## src/rtl/angle_divider.sv

```systemverilog
// Degree-angle range reduction: splits an unsigned angle into quadrant (0..3)
// and residual (0..89) degrees, registered with a one-cycle latency.
module angle_divider #(
    parameter int DATA_WIDTH = 16
) (
    input  logic                  clk,
    input  logic                  reset_n,
    input  logic                  en_divider,
    input  logic [DATA_WIDTH-1:0] data_in,
    output logic [1:0]            quadrant,
    output logic [DATA_WIDTH-1:0] data_out
);

    // A running remainder below 360, shifted left by one bit plus a new bit,
    // stays below 720, so 10 bits cover every input width.
    localparam int RW = 10;

    logic [RW-1:0] r360;
    logic [1:0]    quad_comb;
    logic [6:0]    res_comb;

    // Restoring long division by 360, MSB first; exact for any DATA_WIDTH.
    always_comb begin
        r360 = '0;
        for (int i = DATA_WIDTH - 1; i >= 0; i--) begin
            r360 = {r360[RW-2:0], data_in[i]};
            if (r360 >= RW'(360))
                r360 = r360 - RW'(360);
        end
    end

    // Boundaries at 90/180/270 go to the higher quadrant with residual 0.
    always_comb begin
        quad_comb = 2'd0;
        res_comb  = 7'(r360);
        if (r360 >= RW'(270)) begin
            quad_comb = 2'd3;
            res_comb  = 7'(r360 - RW'(270));
        end else if (r360 >= RW'(180)) begin
            quad_comb = 2'd2;
            res_comb  = 7'(r360 - RW'(180));
        end else if (r360 >= RW'(90)) begin
            quad_comb = 2'd1;
            res_comb  = 7'(r360 - RW'(90));
        end
    end

    // reset_n is active-high despite its name.
    always_ff @(posedge clk or posedge reset_n) begin
        if (reset_n) begin
            quadrant <= 2'd0;
            data_out <= '0;
        end else if (en_divider) begin
            quadrant <= quad_comb;
            data_out <= DATA_WIDTH'(res_comb);
        end
    end

endmodule

```

## config.mk

```make
export PLATFORM = ihp-sg13g2
export DESIGN_NAME = angle_divider
export DESIGN_NICKNAME = d
export VERILOG_FILES = /design/src/rtl/angle_divider.sv
export SDC_FILE = /design/constraint.sdc
export NUM_CORES = 1
export LEC_CHECK = 0
export ABC_AREA = 1
export BUFFER_PORTS_ARGS = -buffer_cell sg13g2_buf_2
export CORE_MARGIN = 22
export CORE_UTILIZATION = 53
export CTS_CLUSTER_SIZE = 8
export DETAILED_ROUTE_END_ITERATION = 10
export PLACE_DENSITY_LB_ADDON = 0.12
export SETUP_SLACK_MARGIN = 0.15
export SKIP_LAST_GASP = 1
export SLEW_MARGIN = 20
export SYNTH_ARGS = -nofsm -noshare
export SYNTH_HDL_FRONTEND = slang
export SYNTH_SLANG_ARGS = --single-unit
```

## constraint.sdc

```tcl
create_clock -name clk -period 7.6 [get_ports clk]
set_input_delay 1.52 -clock clk [delete_from_list [all_inputs] [get_ports clk]]
set_output_delay 1.52 -clock clk [all_outputs]
set_load 0.01 [all_outputs]
```

-- Word-level counts from Yosys, hierarchy flattened
Cells that the tools add are included.
- register bits after elaboration: 9
- input bits: 19
- output and inout bits: 18
- logic and storage cells: 38
- add/subtract/negate cells: 11
- magnitude comparators: 11
- muxes and demuxes: 14
- operators by type and width (cell ; number):
    greater-or-equal comparator 10 x 9 -> 1 bit, second input constant ; 8
    2-to-1 mux 9 bit ; 7
    subtractor 9 bit, second input constant ; 7
    2-to-1 mux 7 bit ; 3
    greater-or-equal comparator 10 x 7 -> 1 bit, second input constant ; 1
    greater-or-equal comparator 10 x 8 -> 1 bit, second input constant ; 1
    2-to-1 mux 10 bit ; 1
    subtractor 10 x 9 -> 10 bit, second input constant ; 1
    greater-or-equal comparator 9 bit, second input constant ; 1
    subtractor 7 x 4 -> 7 bit, second input constant ; 1
    subtractor 7 x 6 -> 7 bit, second input constant ; 1
    subtractor 7 bit, second input constant ; 1
    2-to-1 mux 2 bit ; 2
    2-to-1 mux 1 bit ; 1

-- Logic depth before layout (Yosys ltp)
Gate-level depths: netlist (run 1).
- word-level depth: 20
- depth in mapped cells: 65
- gate-level depth less buffers: 65

-- Worst setup path after synthesis (run 1)
Ideal clock, no wire load.
- path type: input to register
- start point: input data_in[13]
- end point: register data_out[6]
- arrival: 5.676 ns
- data required time: 7.480 ns
- path slack: 1.804 ns
- stages on the path: 58
- buffers on the path: 0
- path through: nand2_2 > nor2_2 > nand2_2 > nand2_2 > nand2_1 > xnor2_1 > nand3_1 > nand2_2 > nand2_2 > nand2_2 > nand3b_1 > nand2_2 > nand3_1 > nand3_1 > nand3_1 > xnor2_1 > nand3_1 > nand2_1 > [22 not listed] > nand2_2 > nand3_1 > nand2_2 > nand2_2 > nand2_2 > nand2_2 > nand2_2 > nand2_2 > inv_2 > nand2_2 > o21ai_1 > nand2_2 > a21oi_1 > nand2_1 > nand2_1 > nand2_1 > nand3_1 > nand2_1
- longest elaborated chain between the ends: 20
- elaborated cells on any way between the ends: 33
- classes of those cells: add/sub (11); order compare (11); mux (11)
- ends and longest elaborated chain (what ; line ; text):
    from (decl) ; 9 ; input logic [DATA_WIDTH-1:0] data_in,
    subtractor 9 bit or greater-or-equal comparator 9 bit (tied branches) ; 28, 27 ;
    2-to-1 mux 9 bit (*) ; 27 ; if (r360 >= RW'(360))
    greater-or-equal comparator 10 x 9 -> 1 bit or subtractor 9 bit (tied branches) ; 27, 28 ;
    2-to-1 mux 9 bit (*) ; 27 ;
    subtractor 9 bit or greater-or-equal comparator 10 x 9 -> 1 bit (tied branches) ; 28, 27 ;
    2-to-1 mux 9 bit (*) ; 27 ;
    subtractor 9 bit or greater-or-equal comparator 10 x 9 -> 1 bit (tied branches) ; 28, 27 ;
    2-to-1 mux 9 bit (*) ; 27 ;
    [4 not listed] ; - ;
    subtractor 9 bit or greater-or-equal comparator 10 x 9 -> 1 bit (tied branches) ; 28, 27 ;
    2-to-1 mux 9 bit (*) ; 27 ;
    subtractor 10 x 9 -> 10 bit or greater-or-equal comparator 10 x 9 -> 1 bit (tied branches) ; 28, 27 ;
    2-to-1 mux 10 bit (*) ; 27 ;
    greater-or-equal comparator 10 x 7 -> 1 bit or subtractor 7 bit (tied branches) ; 42, 44 ;
    2-to-1 mux 7 bit ; 42 ; end else if (r360 >= RW'(90)) begin
    2-to-1 mux 7 bit ; 39 ; end else if (r360 >= RW'(180)) begin
    2-to-1 mux 7 bit (*) ; 36 ; if (r360 >= RW'(270)) begin
    to (signal assigned) ; 55 ; data_out <= DATA_WIDTH'(res_comb);
    to (decl) ; 11 ; output logic [DATA_WIDTH-1:0] data_out
Mark *: on every way between the ends. The rest lies on a longest branch, timed or not.
A chain may end at the register's enable or synchronous reset.

-- Final worst setup path (run 1)
- start point: input data_in[12]
- end point: register data_out[5]
- longest elaborated chain between the ends: 20
- elaborated cells on any way between the ends: 33
- classes of those cells: add/sub (11); order compare (11); mux (11)
- ends and longest elaborated chain (what ; line):
    subtractor 9 bit or greater-or-equal comparator 9 bit (tied branches) ; 28, 27
    2-to-1 mux 9 bit (*) ; 27
    subtractor 9 bit or greater-or-equal comparator 10 x 9 -> 1 bit (tied branches) ; 28, 27
    2-to-1 mux 9 bit (*) ; 27
    subtractor 9 bit or greater-or-equal comparator 10 x 9 -> 1 bit (tied branches) ; 28, 27
    2-to-1 mux 9 bit (*) ; 27
    subtractor 9 bit or greater-or-equal comparator 10 x 9 -> 1 bit (tied branches) ; 28, 27
    2-to-1 mux 9 bit (*) ; 27
    [4 not listed] ; -
    subtractor 9 bit or greater-or-equal comparator 10 x 9 -> 1 bit (tied branches) ; 28, 27
    2-to-1 mux 9 bit (*) ; 27
    subtractor 10 x 9 -> 10 bit or greater-or-equal comparator 10 x 9 -> 1 bit (tied branches) ; 28, 27
    2-to-1 mux 10 bit (*) ; 27
    greater-or-equal comparator 10 x 7 -> 1 bit or subtractor 7 bit (tied branches) ; 42, 44
    2-to-1 mux 7 bit ; 42
    2-to-1 mux 7 bit ; 39
    2-to-1 mux 7 bit (*) ; 36
Marks and branches as above.

==> run summary, run 1 <==
Nets = 365
Tcrit/Tclk final = 84.1%
Top-count cell post-synth = nand2_1
Vias/cell = 5.16
Status = complete, no violations
WP data arrival = 6.44 ns
Synth Area per Inst = 9.65 sq um
Crit path buf inv count = 2
Critical Path Sink Type = flip-flop
R2r worst-path depth = 2
Port Buf Inserts = 27
Worst-Skew Late Latency = 0.16 ns
DRT Wirelength = 5400 um
Top cell family by delay on the critical path = simple AND/OR/NAND/NOR gates
Final setup vio count = 0
Most common flop cell mapped by yosys = dfrbpq_1
Count of final max-slew check failures = 0
Setup Skew = 0 ns
Site row count = 19
Achievable frequency = 0.157 GHz
Max-cap viol count = 0
Placer Congestion = 0.500
WL/cell = 15.6 um
First-pass GRT wire length = 9060 um
Kind of critical path = primary input to flip-flop
Crit Path Max Fanout = 6
Post-CTS Setup Bufs = 0
Deepest clock path buffer count = 2
Worst path max stage delay = 0.18 ns
Drt pass-1 iters = 4
Hold EP = data_out[3]
Final Hold Fails = 0
Post-synth top area share = 18.4%
Die area = 14300 sq um
ANT cells = 0
Syn. warnings = 1
Initial core utilization = 56.0%
Hold buffers post-CTS = 0
Post-synthesis sequential area ratio = 14.6%
Clk sinks = 9
Via count of the routed design = 1781
Metal2 WL = 3300 um
Vias in the first global route = 1780
Die X = 120 um
Clock Tree Root = buf_4
Post-synthesis register bit count = 9
Max-fanout violation count = 0
Die height = 120 um
Worst slew pin tran = 0.201 ns
Metal3 WL = 2060 um
TNS Setup = 0 ns
Metal4 routed WL = 35 um
CTS tree = done
Placeable Area = 5410 sq um
# IOs = 37
Nature of the critical path startpoint = primary input
Syn Std Cell Area = 3030 sq um
Routed Antenna Nets = 0
GRT overflow = 0
Reg2reg end = quadrant[1]
Fraction of layout cells with a size suffix above 1 = 21.2%
Critical path's slowest cell = nand3_1
Worst R2R Start = quadrant[1]
Largest net degree at the start of global routing = 9
CP Data Required Time = 7.65 ns
Tmin final = 6.39 ns
Most used cell along the critical path = nand2_2
GR Util All Layers = 5.27%
Rel. slew slack = 92.0%
CTS buffer count = 3
Initial antenna violation count = 0
# Taps = 0
Hpwl dp = 4790 um
DRC viols = 0
Syn Inst Count = 314
Area Growth Syn to Fin = 9.70%
Synth top cells by count = nand2_1 (77), nand3_1 (54), inv_1 (44)
Setup slack, reg-to-reg = 7.18 ns
CTS H-tree depth = 1
RSZ-0062 raised after global routing = no
Post-cts sizing count = 0
Distinct cells, synth = 24
Hold Crit Class = flip-flop to flip-flop
Area leader, netlist = nand2_1
Uppermost layer routed = Metal4
WHS Path Cells = 2
Area contributors post-synth = nand2_1 (18%), nand3_1 (16%), dfrbpq_1 (15%)
Violation count after the first detailed-route iteration = 40
Clock transition at path regs = 0.04 ns
Hold wc startpoint = data_out[3]
==> tightest hold or removal path, delay by kind of cell (launching register included) <==
kind             cells  cell delay, ns
and+or+nand+nor      2            0.08
DFF                  1            0.18
==> area by class of cell <==
cell class / instances / area (sq um)
Fill cell: 339 / 2090
Sequential cell: 9 / 441
Timing Repair Buffer: 29 / 259
Tie cell: 9 / 65.3
Clock inverter: 1 / 5.44
Multi-Input combinational cell: 249 / 2260
Inverter: 45 / 247
Clock buffer: 3 / 43.5
==> sequential cells by signal (all words and copies together) (netlist names) <==
register / count
data_out: 7
quadrant: 2
==> kinds of logic after synthesis <==
logic type                Yosys count  synth area share, %
other                               1                0.240
xor gates and xnor gates            9                 4.31
and+or+nand+nor                   207                 59.3
buffers and inverters              55                 10.5
AOI/OAI and AO/OA                  31                 9.88
DFF                                 9                 14.6
muxes                               2                 1.20
==> stage by stage <==
stage                     area [sq um]  util (%)  worst slack [ns]  std cells  hold slack [ns]
after global placement            3270      60.5              1.15        341            0.282
after detailed placement          3270      60.5              1.03        341            0.293
final                             3320      61.4              1.21        345            0.298
after CTS                         3320      61.4              1.20        345            0.305
after global routing              3320      61.4             0.434        345            0.315
after floorplan                   3090         -              1.80        322            0.296
==> layout by cell type (no fill, tap or decap), types with 2 or more instances in the layout <==
master	n
nor2_1	16
xnor2_1	8
nand2b_1	7
a21oi_1	15
inv_1	45
nand2_2	38
a21o_1	3
nand2_1	77
nand3b_1	2
buf_4	3
o21ai_1	11
mux2_1	2
nor2b_1	5
dfrbpq_1	9
nand3_1	54
nand4_1	3
tielo	9
buf_2	27
nor2_2	3
buf_1	2
==> worst max path at each step <==
stage                           start  cells after the start     endpoint  slack [ns]
after global placement    data_in[12]                     59  data_out[5]        1.15
final                     data_in[12]                     59  data_out[5]        1.21
after global routing      data_in[12]                     58  data_out[5]        0.43
after floorplan           data_in[13]                     58  data_out[6]        1.80
after detailed placement  data_in[12]                     57  data_out[6]        1.03
after CTS                 data_in[12]                     58  data_out[6]        1.20
==> per-layer routing <==
metal	vias to the layer above	GRT usage [%]
Metal1	1048	-
Metal2	717	14.1
Metal3	16	7.84
Metal4	0	0
Metal5	-	0
Power of run 1 is not shown: default switching activity piles up to over one toggle a cycle in this logic, so the estimate is an artifact.
==> run 2: changes to the inputs <==
- clock period: 7.6 -> 6.5 ns (I/O delays scaled with it)
==> run summary, run 2 (same netlist as run 1, synthesis figures left out) <==
Drt pass-1 iters = 4 (unchanged)
GR Util All Layers = 5.68% (was 5.27%)
Tmin final = 6.31 ns
Status = complete, no violations (unchanged)
GRT overflow = 0 (unchanged)
Filler Cells Inserted = 301 (was 339)
Hold Crit Class = flip-flop to flip-flop (unchanged)
Hold buffers post-CTS = 0 (unchanged)
Initial antenna violation count = 0 (unchanged)
Vias in the first global route = 1831 (was 1780)
Setup Skew = 0 ns (unchanged)
CTS buffer count = 3 (unchanged)
Commonest non-fill, non-tap cell in the layout = buf_1 (was nand2_1)
Largest regs = data_out: 7 flops, quadrant: 2 flops (unchanged)
Metal3 WL = 2630 um (was 2060 um)
Nature of the critical path startpoint = primary input (unchanged)
Most flop-heavy register = data_out (unchanged)
Clk sinks = 9 (unchanged)
Final setup vio count = 0 (unchanged)
Port Buf Inserts = 27 (unchanged)
Kind of critical path = primary input to flip-flop (unchanged)
Crit path buf inv count = 11 (was 2)
# Taps = 0 (unchanged)
Most frequent cells in the layout = buf_1 (72), nand2_1 (60), nand2_2 (55) (was nand2_1 (77), nand3_1 (54), inv_1 (45))
R2r worst-path depth = 2 (unchanged)
Violation count after the first detailed-route iteration = 84 (was 40)
Max-cap viol count = 0 (unchanged)
Area Growth Syn to Fin = 32.2% (was 9.70%)
Via count of the routed design = 2203 (was 1781)
First-pass GRT wire length = 9610 um (was 9060 um)
Placed cell count = 341 (unchanged)
WL/cell = 16.9 um (was 15.6 um)
Crit Path Max Fanout = 6 (unchanged)
Initial core utilization = 56.0% (unchanged)
Max reg flops = 7 (unchanged)
DP Area = 3270 sq um (unchanged)
Fin area = 4000 sq um (was 3320 sq um)
Multi-input gate area = 2340 sq um (was 2260 sq um)
Placeable Area = 5410 sq um (unchanged)
Largest net degree at the start of global routing = 9 (unchanged)
DRC viols = 0 (unchanged)
Worst path max stage delay = 0.18 ns (about the same)
Max-fanout violation count = 0 (unchanged)
Critical path's slowest cell = o21ai_1 (was nand3_1)
Metal2 WL = 3990 um (was 3300 um)
Worst-Skew Late Latency = 0.17 ns (was 0.16 ns)
Achievable frequency = 0.158 GHz
FF/Latch Area = 441 sq um (unchanged)
Critical Path Sink Type = flip-flop (unchanged)
Nets = 436 (was 365)
DRT Wirelength = 7010 um (was 5400 um)
# IOs = 37 (unchanged)
Deepest clock path buffer count = 2 (unchanged)
Rel. slew slack = 91.7% (was 92.0%)
Worst R2R Start = data_out[2] (was quadrant[1])
CP Data Required Time = 6.54 ns (was 7.65 ns)
Placer Congestion = 0.500 (about the same)
RSZ-0062 raised after global routing = yes (was no)
CTS tree = done (unchanged)
Most used cell along the critical path = nand2_2 (unchanged)
Worst slew pin tran = 0.208 ns (was 0.201 ns)
Die height = 120 um (unchanged)
Count of final max-slew check failures = 0 (unchanged)
Metal4 routed WL = 396 um (was 35 um)
Site row count = 19 (unchanged)
Fraction of layout cells with a size suffix above 1 = 22.8% (was 21.2%)
CTS H-tree depth = 1 (unchanged)
Tcrit/Tclk final = 97.1%
Stages on worst setup path = 60 (was 59)
Die X = 120 um (unchanged)
Hold wc startpoint = data_out[3] (unchanged)
Final Hold Fails = 0 (unchanged)
Routed Antenna Nets = 0 (unchanged)
Vias/cell = 5.30 (was 5.16)
WHS Path Cells = 2 (unchanged)
Hpwl dp = 4960 um (was 4790 um)
Clock transition at path regs = 0.04 ns (about the same)
Die area = 14300 sq um (unchanged)
ANT cells = 0 (unchanged)
Clock Tree Root = buf_4 (unchanged)
Top cell family by delay on the critical path = simple AND/OR/NAND/NOR gates (unchanged)
Setup crit start = data_in[10] (was data_in[12])
Post-Layout Cell Count = 416 (was 345)
WP data arrival = 6.36 ns (was 6.44 ns)
==> run 2: cell count changes in the layout (fill, tap and decap cells not counted) <==
cell / previous run / this run
buf_1: 2 / 72
a21oi_1: 15 / 13
nand2_1: 77 / 60
buf_16: 0 / 1
nor2_1: 16 / 14
a21oi_2: 1 / 3
buf_2: 27 / 24
inv_4: 0 / 1
buf_8: 0 / 3
nand2_2: 38 / 55
nor2_2: 3 / 5
inv_2: 1 / 0
==> run 2: tightest hold or removal path, delay by kind of cell, from the launching register on <==
kind	cells	cell delay, ns
AND/OR/NAND/NOR	2	0.08
flip-flops	1	0.18
==> run 2: per-layer routing <==
metal   part of all wire [%]  track usage [%]
Metal2                    57             15.2
Metal4                   5.6                0
Metal5                     0                0
Metal3                    37             8.37
==> run 2: metrics by stage <==
step	setup TNS, ns	hold slack [ns]	util [%]	worst slack (ns)
after global placement	0	0.282	60.5	0.313
after detailed placement	0	0.288	60.5	0.130
after CTS	0	0.299	61.4	0.294
after global routing	-1.68	0.309	74.0	-0.287
after floorplan	0	0.296	-	0.924
final	0	0.294	74.0	0.190
==> run 2: layout make-up <==
type | count | share of cell area, %
sequential | 9 | 11.0
clock inverter | 1 | 0.136
multi-input combinational | 249 | 58.5
inverter | 45 | 6.25
clock buffer | 3 | 1.09
timing repair buffer | 100 | 21.4
tie | 9 | 1.63
==> run 2: path summary, 6_finish.rpt <==
| kind | endpoint | slack, ns |
|---|---|---|
| hold / removal | data_out[3] | 0.29 |
| max in group asynchronous | data_out[3] | 4.89 |
| setup / recovery | data_out[2] | 0.19 |
| min in group asynchronous | quadrant[0] | 1.34 |
| hold reg to reg | data_out[3] | 0.29 |
| setup reg to reg | data_out[2] | 6.09 |
==> run 2: repair_timing <==
item / 4_1_cts / 5_1_grt
setup endpoints to repair: 0 / 8
resized for setup: 0 / 28
setup buffers: 0 / 71
Power of run 2 is left out for the same reason.
==> run 3: changes to the inputs <==
- ABC_AREA: 1 -> not set
==> run summary, run 3 <==
WP data arrival = 6.11 ns (was 6.36 ns)
Crit Path Max Fanout = 8 (was 6)
Tcrit/Tclk final = 93.2% (was 97.1%)
Worst path max stage delay = 0.29 ns (was 0.18 ns)
Most frequent cells in the layout = buf_1 (73), o21ai_1 (67), nand2_1 (50) (was buf_1 (72), nand2_1 (60), nand2_2 (55))
WHS = 0.295 ns (was 0.294 ns)
GRT overflow = 0 (unchanged)
Hold Crit Class = flip-flop to flip-flop (unchanged)
Deepest clock path buffer count = 2 (unchanged)
Commonest non-fill, non-tap cell in the layout = buf_1 (unchanged)
Fin util = 57.1% (was 74.0%)
CTS H-tree depth = 1 (unchanged)
Metal4 routed WL = 790 um (was 396 um)
Max reg flops = 7 (unchanged)
Final setup vio count = 0 (unchanged)
# IOs = 37 (unchanged)
Multi-input gate area = 5370 sq um (was 2340 sq um)
Setup Skew = 0 ns (unchanged)
Syn Std Cell Area = 6540 sq um (was 3030 sq um)
Site row count = 29 (was 19)
Most flop-heavy register = data_out (unchanged)
Post-synthesis sequential area ratio = 6.74% (was 14.6%)
CTS buffer count = 3 (unchanged)
Metal3 WL = 6930 um (was 2630 um)
Drt pass-1 iters = 5 (was 4)
Setup slack, reg-to-reg = 6.05 ns (was 6.09 ns)
Vias in the first global route = 4360 (was 1831)
Distinct cells, synth = 34 (was 24)
Nature of the critical path startpoint = primary input (unchanged)
Final WS setup = 0.444 ns (was 0.190 ns)
Top-count cell post-synth = o21ai_1 (was nand2_1)
Syn Inst Count = 616 (was 314)
Hpwl dp = 12300 um (was 4960 um)
Die area = 24100 sq um (was 14300 sq um)
Final Hold Fails = 0 (unchanged)
Largest regs = data_out: 7 flops, quadrant: 2 flops (unchanged)
Initial core utilization = 53.8% (was 56.0%)
Die X = 155 um (was 120 um)
Max-fanout violation count = 0 (unchanged)
Clk sinks = 9 (unchanged)
Pre-CTS setup slack = -0.0323 ns (was 0.130 ns)
Syn. warnings = 1 (unchanged)
Achievable frequency = 0.165 GHz (was 0.158 GHz)
CP Data Required Time = 6.55 ns (was 6.54 ns)
Violation count after the first detailed-route iteration = 428 (was 84)
Most common flop cell mapped by yosys = dfrbpq_1 (unchanged)
ANT cells = 0 (unchanged)
# Taps = 0 (unchanged)
Critical Path Sink Type = flip-flop (unchanged)
DRT Wirelength = 15700 um (was 7010 um)
Clock Tree Root = buf_4 (unchanged)
Via count of the routed design = 4749 (was 2203)
Rel. slew slack = 87.0% (was 91.7%)
Metal2 WL = 7940 um (was 3990 um)
Placeable Area = 12200 sq um (was 5410 sq um)
Fraction of layout cells with a size suffix above 1 = 8.36% (was 22.8%)
GR Util All Layers = 8.30% (was 5.68%)
Vias/cell = 7.09 (was 5.30)
Area leader, netlist = o21ai_1 (was nand2_1)
Critical path's slowest cell = o21ai_1 (unchanged)
TNS Setup = 0 ns (unchanged)
Clock transition at path regs = 0.04 ns (about the same)
Count of final max-slew check failures = 0 (unchanged)
CTS tree = done (unchanged)
Synth top cells by count = o21ai_1 (67), nand2_1 (51), nor2_1 (48) (was nand2_1 (77), nand3_1 (54), inv_1 (44))
RSZ-0062 raised after global routing = no (was yes)
Largest net degree at the start of global routing = 9 (unchanged)
Kind of critical path = primary input to flip-flop (unchanged)
Tmin final = 6.06 ns (was 6.31 ns)
Post-synth top area share = 9.29% (was 18.4%)
Worst slew pin tran = 0.326 ns (was 0.208 ns)
FF/Latch Area = 441 sq um (unchanged)
Status = complete, no violations (unchanged)
First-pass GRT wire length = 24900 um (was 9610 um)
WL/cell = 23.4 um (was 16.9 um)
Port Buf Inserts = 27 (unchanged)
Area Growth Syn to Fin = 5.99% (was 32.2%)
Max-cap viol count = 0 (unchanged)
Hold buffers post-CTS = 0 (unchanged)
Filler Cells Inserted = 778 (was 301)
Post-synthesis register bit count = 9 (unchanged)
Placer Congestion = 0.522 (was 0.500)
Area contributors post-synth = o21ai_1 (9.3%), dfrbpq_1 (6.7%), a21oi_1 (6.5%) (was nand2_1 (18%), nand3_1 (16%), dfrbpq_1 (15%))
Die height = 155 um (was 120 um)
Initial antenna violation count = 0 (unchanged)
DRC viols = 0 (unchanged)
Nets = 690 (was 436)
Worst-Skew Late Latency = 0.17 ns (about the same)
Synth Area per Inst = 10.6 sq um (was 9.65 sq um)
Routed Antenna Nets = 0 (unchanged)
## run 3: cell count changes after synthesis, sizes merged, moves of 23 or more
cell,previous run,this run
inv,45,21
nand2,115,51
nor3,0,23
a21oi,16,49
a221oi,0,27
and2,1,28
o21ai,11,67
nor2,19,48
buf,10,70
a21o,3,28
## run 3: worst paths after layout
path / from / end / cells past startpoint
hold reg to reg: quadrant[1] / quadrant[1] / 2
hold / removal: quadrant[1] / quadrant[1] / 2
min in group asynchronous: reset_n / data_out[0] / 2
max in group asynchronous: reset_n / data_out[5] / 3
setup / recovery: data_in[15] / data_out[3] / 31
setup reg to reg: data_out[4] / data_out[4] / 2
## run 3: logic make-up (layout without fill, tap and decap cells)
family	count (synthesis)	count (layout)	share of synthesized area (%)
other	1	9	0.111
multiplexers	24	24	6.68
AND/OR/NAND/NOR	289	289	41.3
buffers and inverters	91	137	11.5
flip-flops	9	9	6.74
XOR/XNOR	17	17	3.77
AO/OA/AOI/OAI	185	185	30.0
## run 3: repair_timing
item                                    in CTS  in global routing
endpoints found under the setup margin       1                  8
pin swaps                                    1                 25
gates resized for setup                      0                  8
setup buffers                                2                 36
## run 3: area by class of cell
class / instances / area share (%)
Tie cell: 9 / 0.942
Clock buffer: 3 / 0.628
Inverter: 21 / 1.65
Clock inverter: 1 / 0.0785
Timing Repair Buffer: 112 / 12.9
Sequential cell: 9 / 6.36
Multi-Input combinational cell: 515 / 77.5
## run 3: stage by stage
step	area (sq um)	instances
6_report	6940	670
5_1_grt	6940	670
4_1_cts	6620	634
3_5_place_dp	6560	628
3_3_place_gp	6560	628
2_1_floorplan	6600	624
## run 3: critical path: cells and delay by family
| kind | cells | cell delay [ns] |
|---|---|---|
| AO/OA/AOI/OAI | 14 | 2.36 |
| AND/OR/NAND/NOR | 9 | 1.51 |
| buffers and inverters | 6 | 0.71 |
| multiplexers | 1 | 0.12 |
| XOR/XNOR | 1 | 0.11 |
## run 3: layer usage
layer	GRT usage, %	vias up	share of wire (%)
Metal3	12.7	209	44
Metal1	-	2326	-
Metal5	0	-	0.064
Metal4	0.0578	2	5.0
Metal2	21.5	2212	51
Power of run 3 is left out for the same reason.
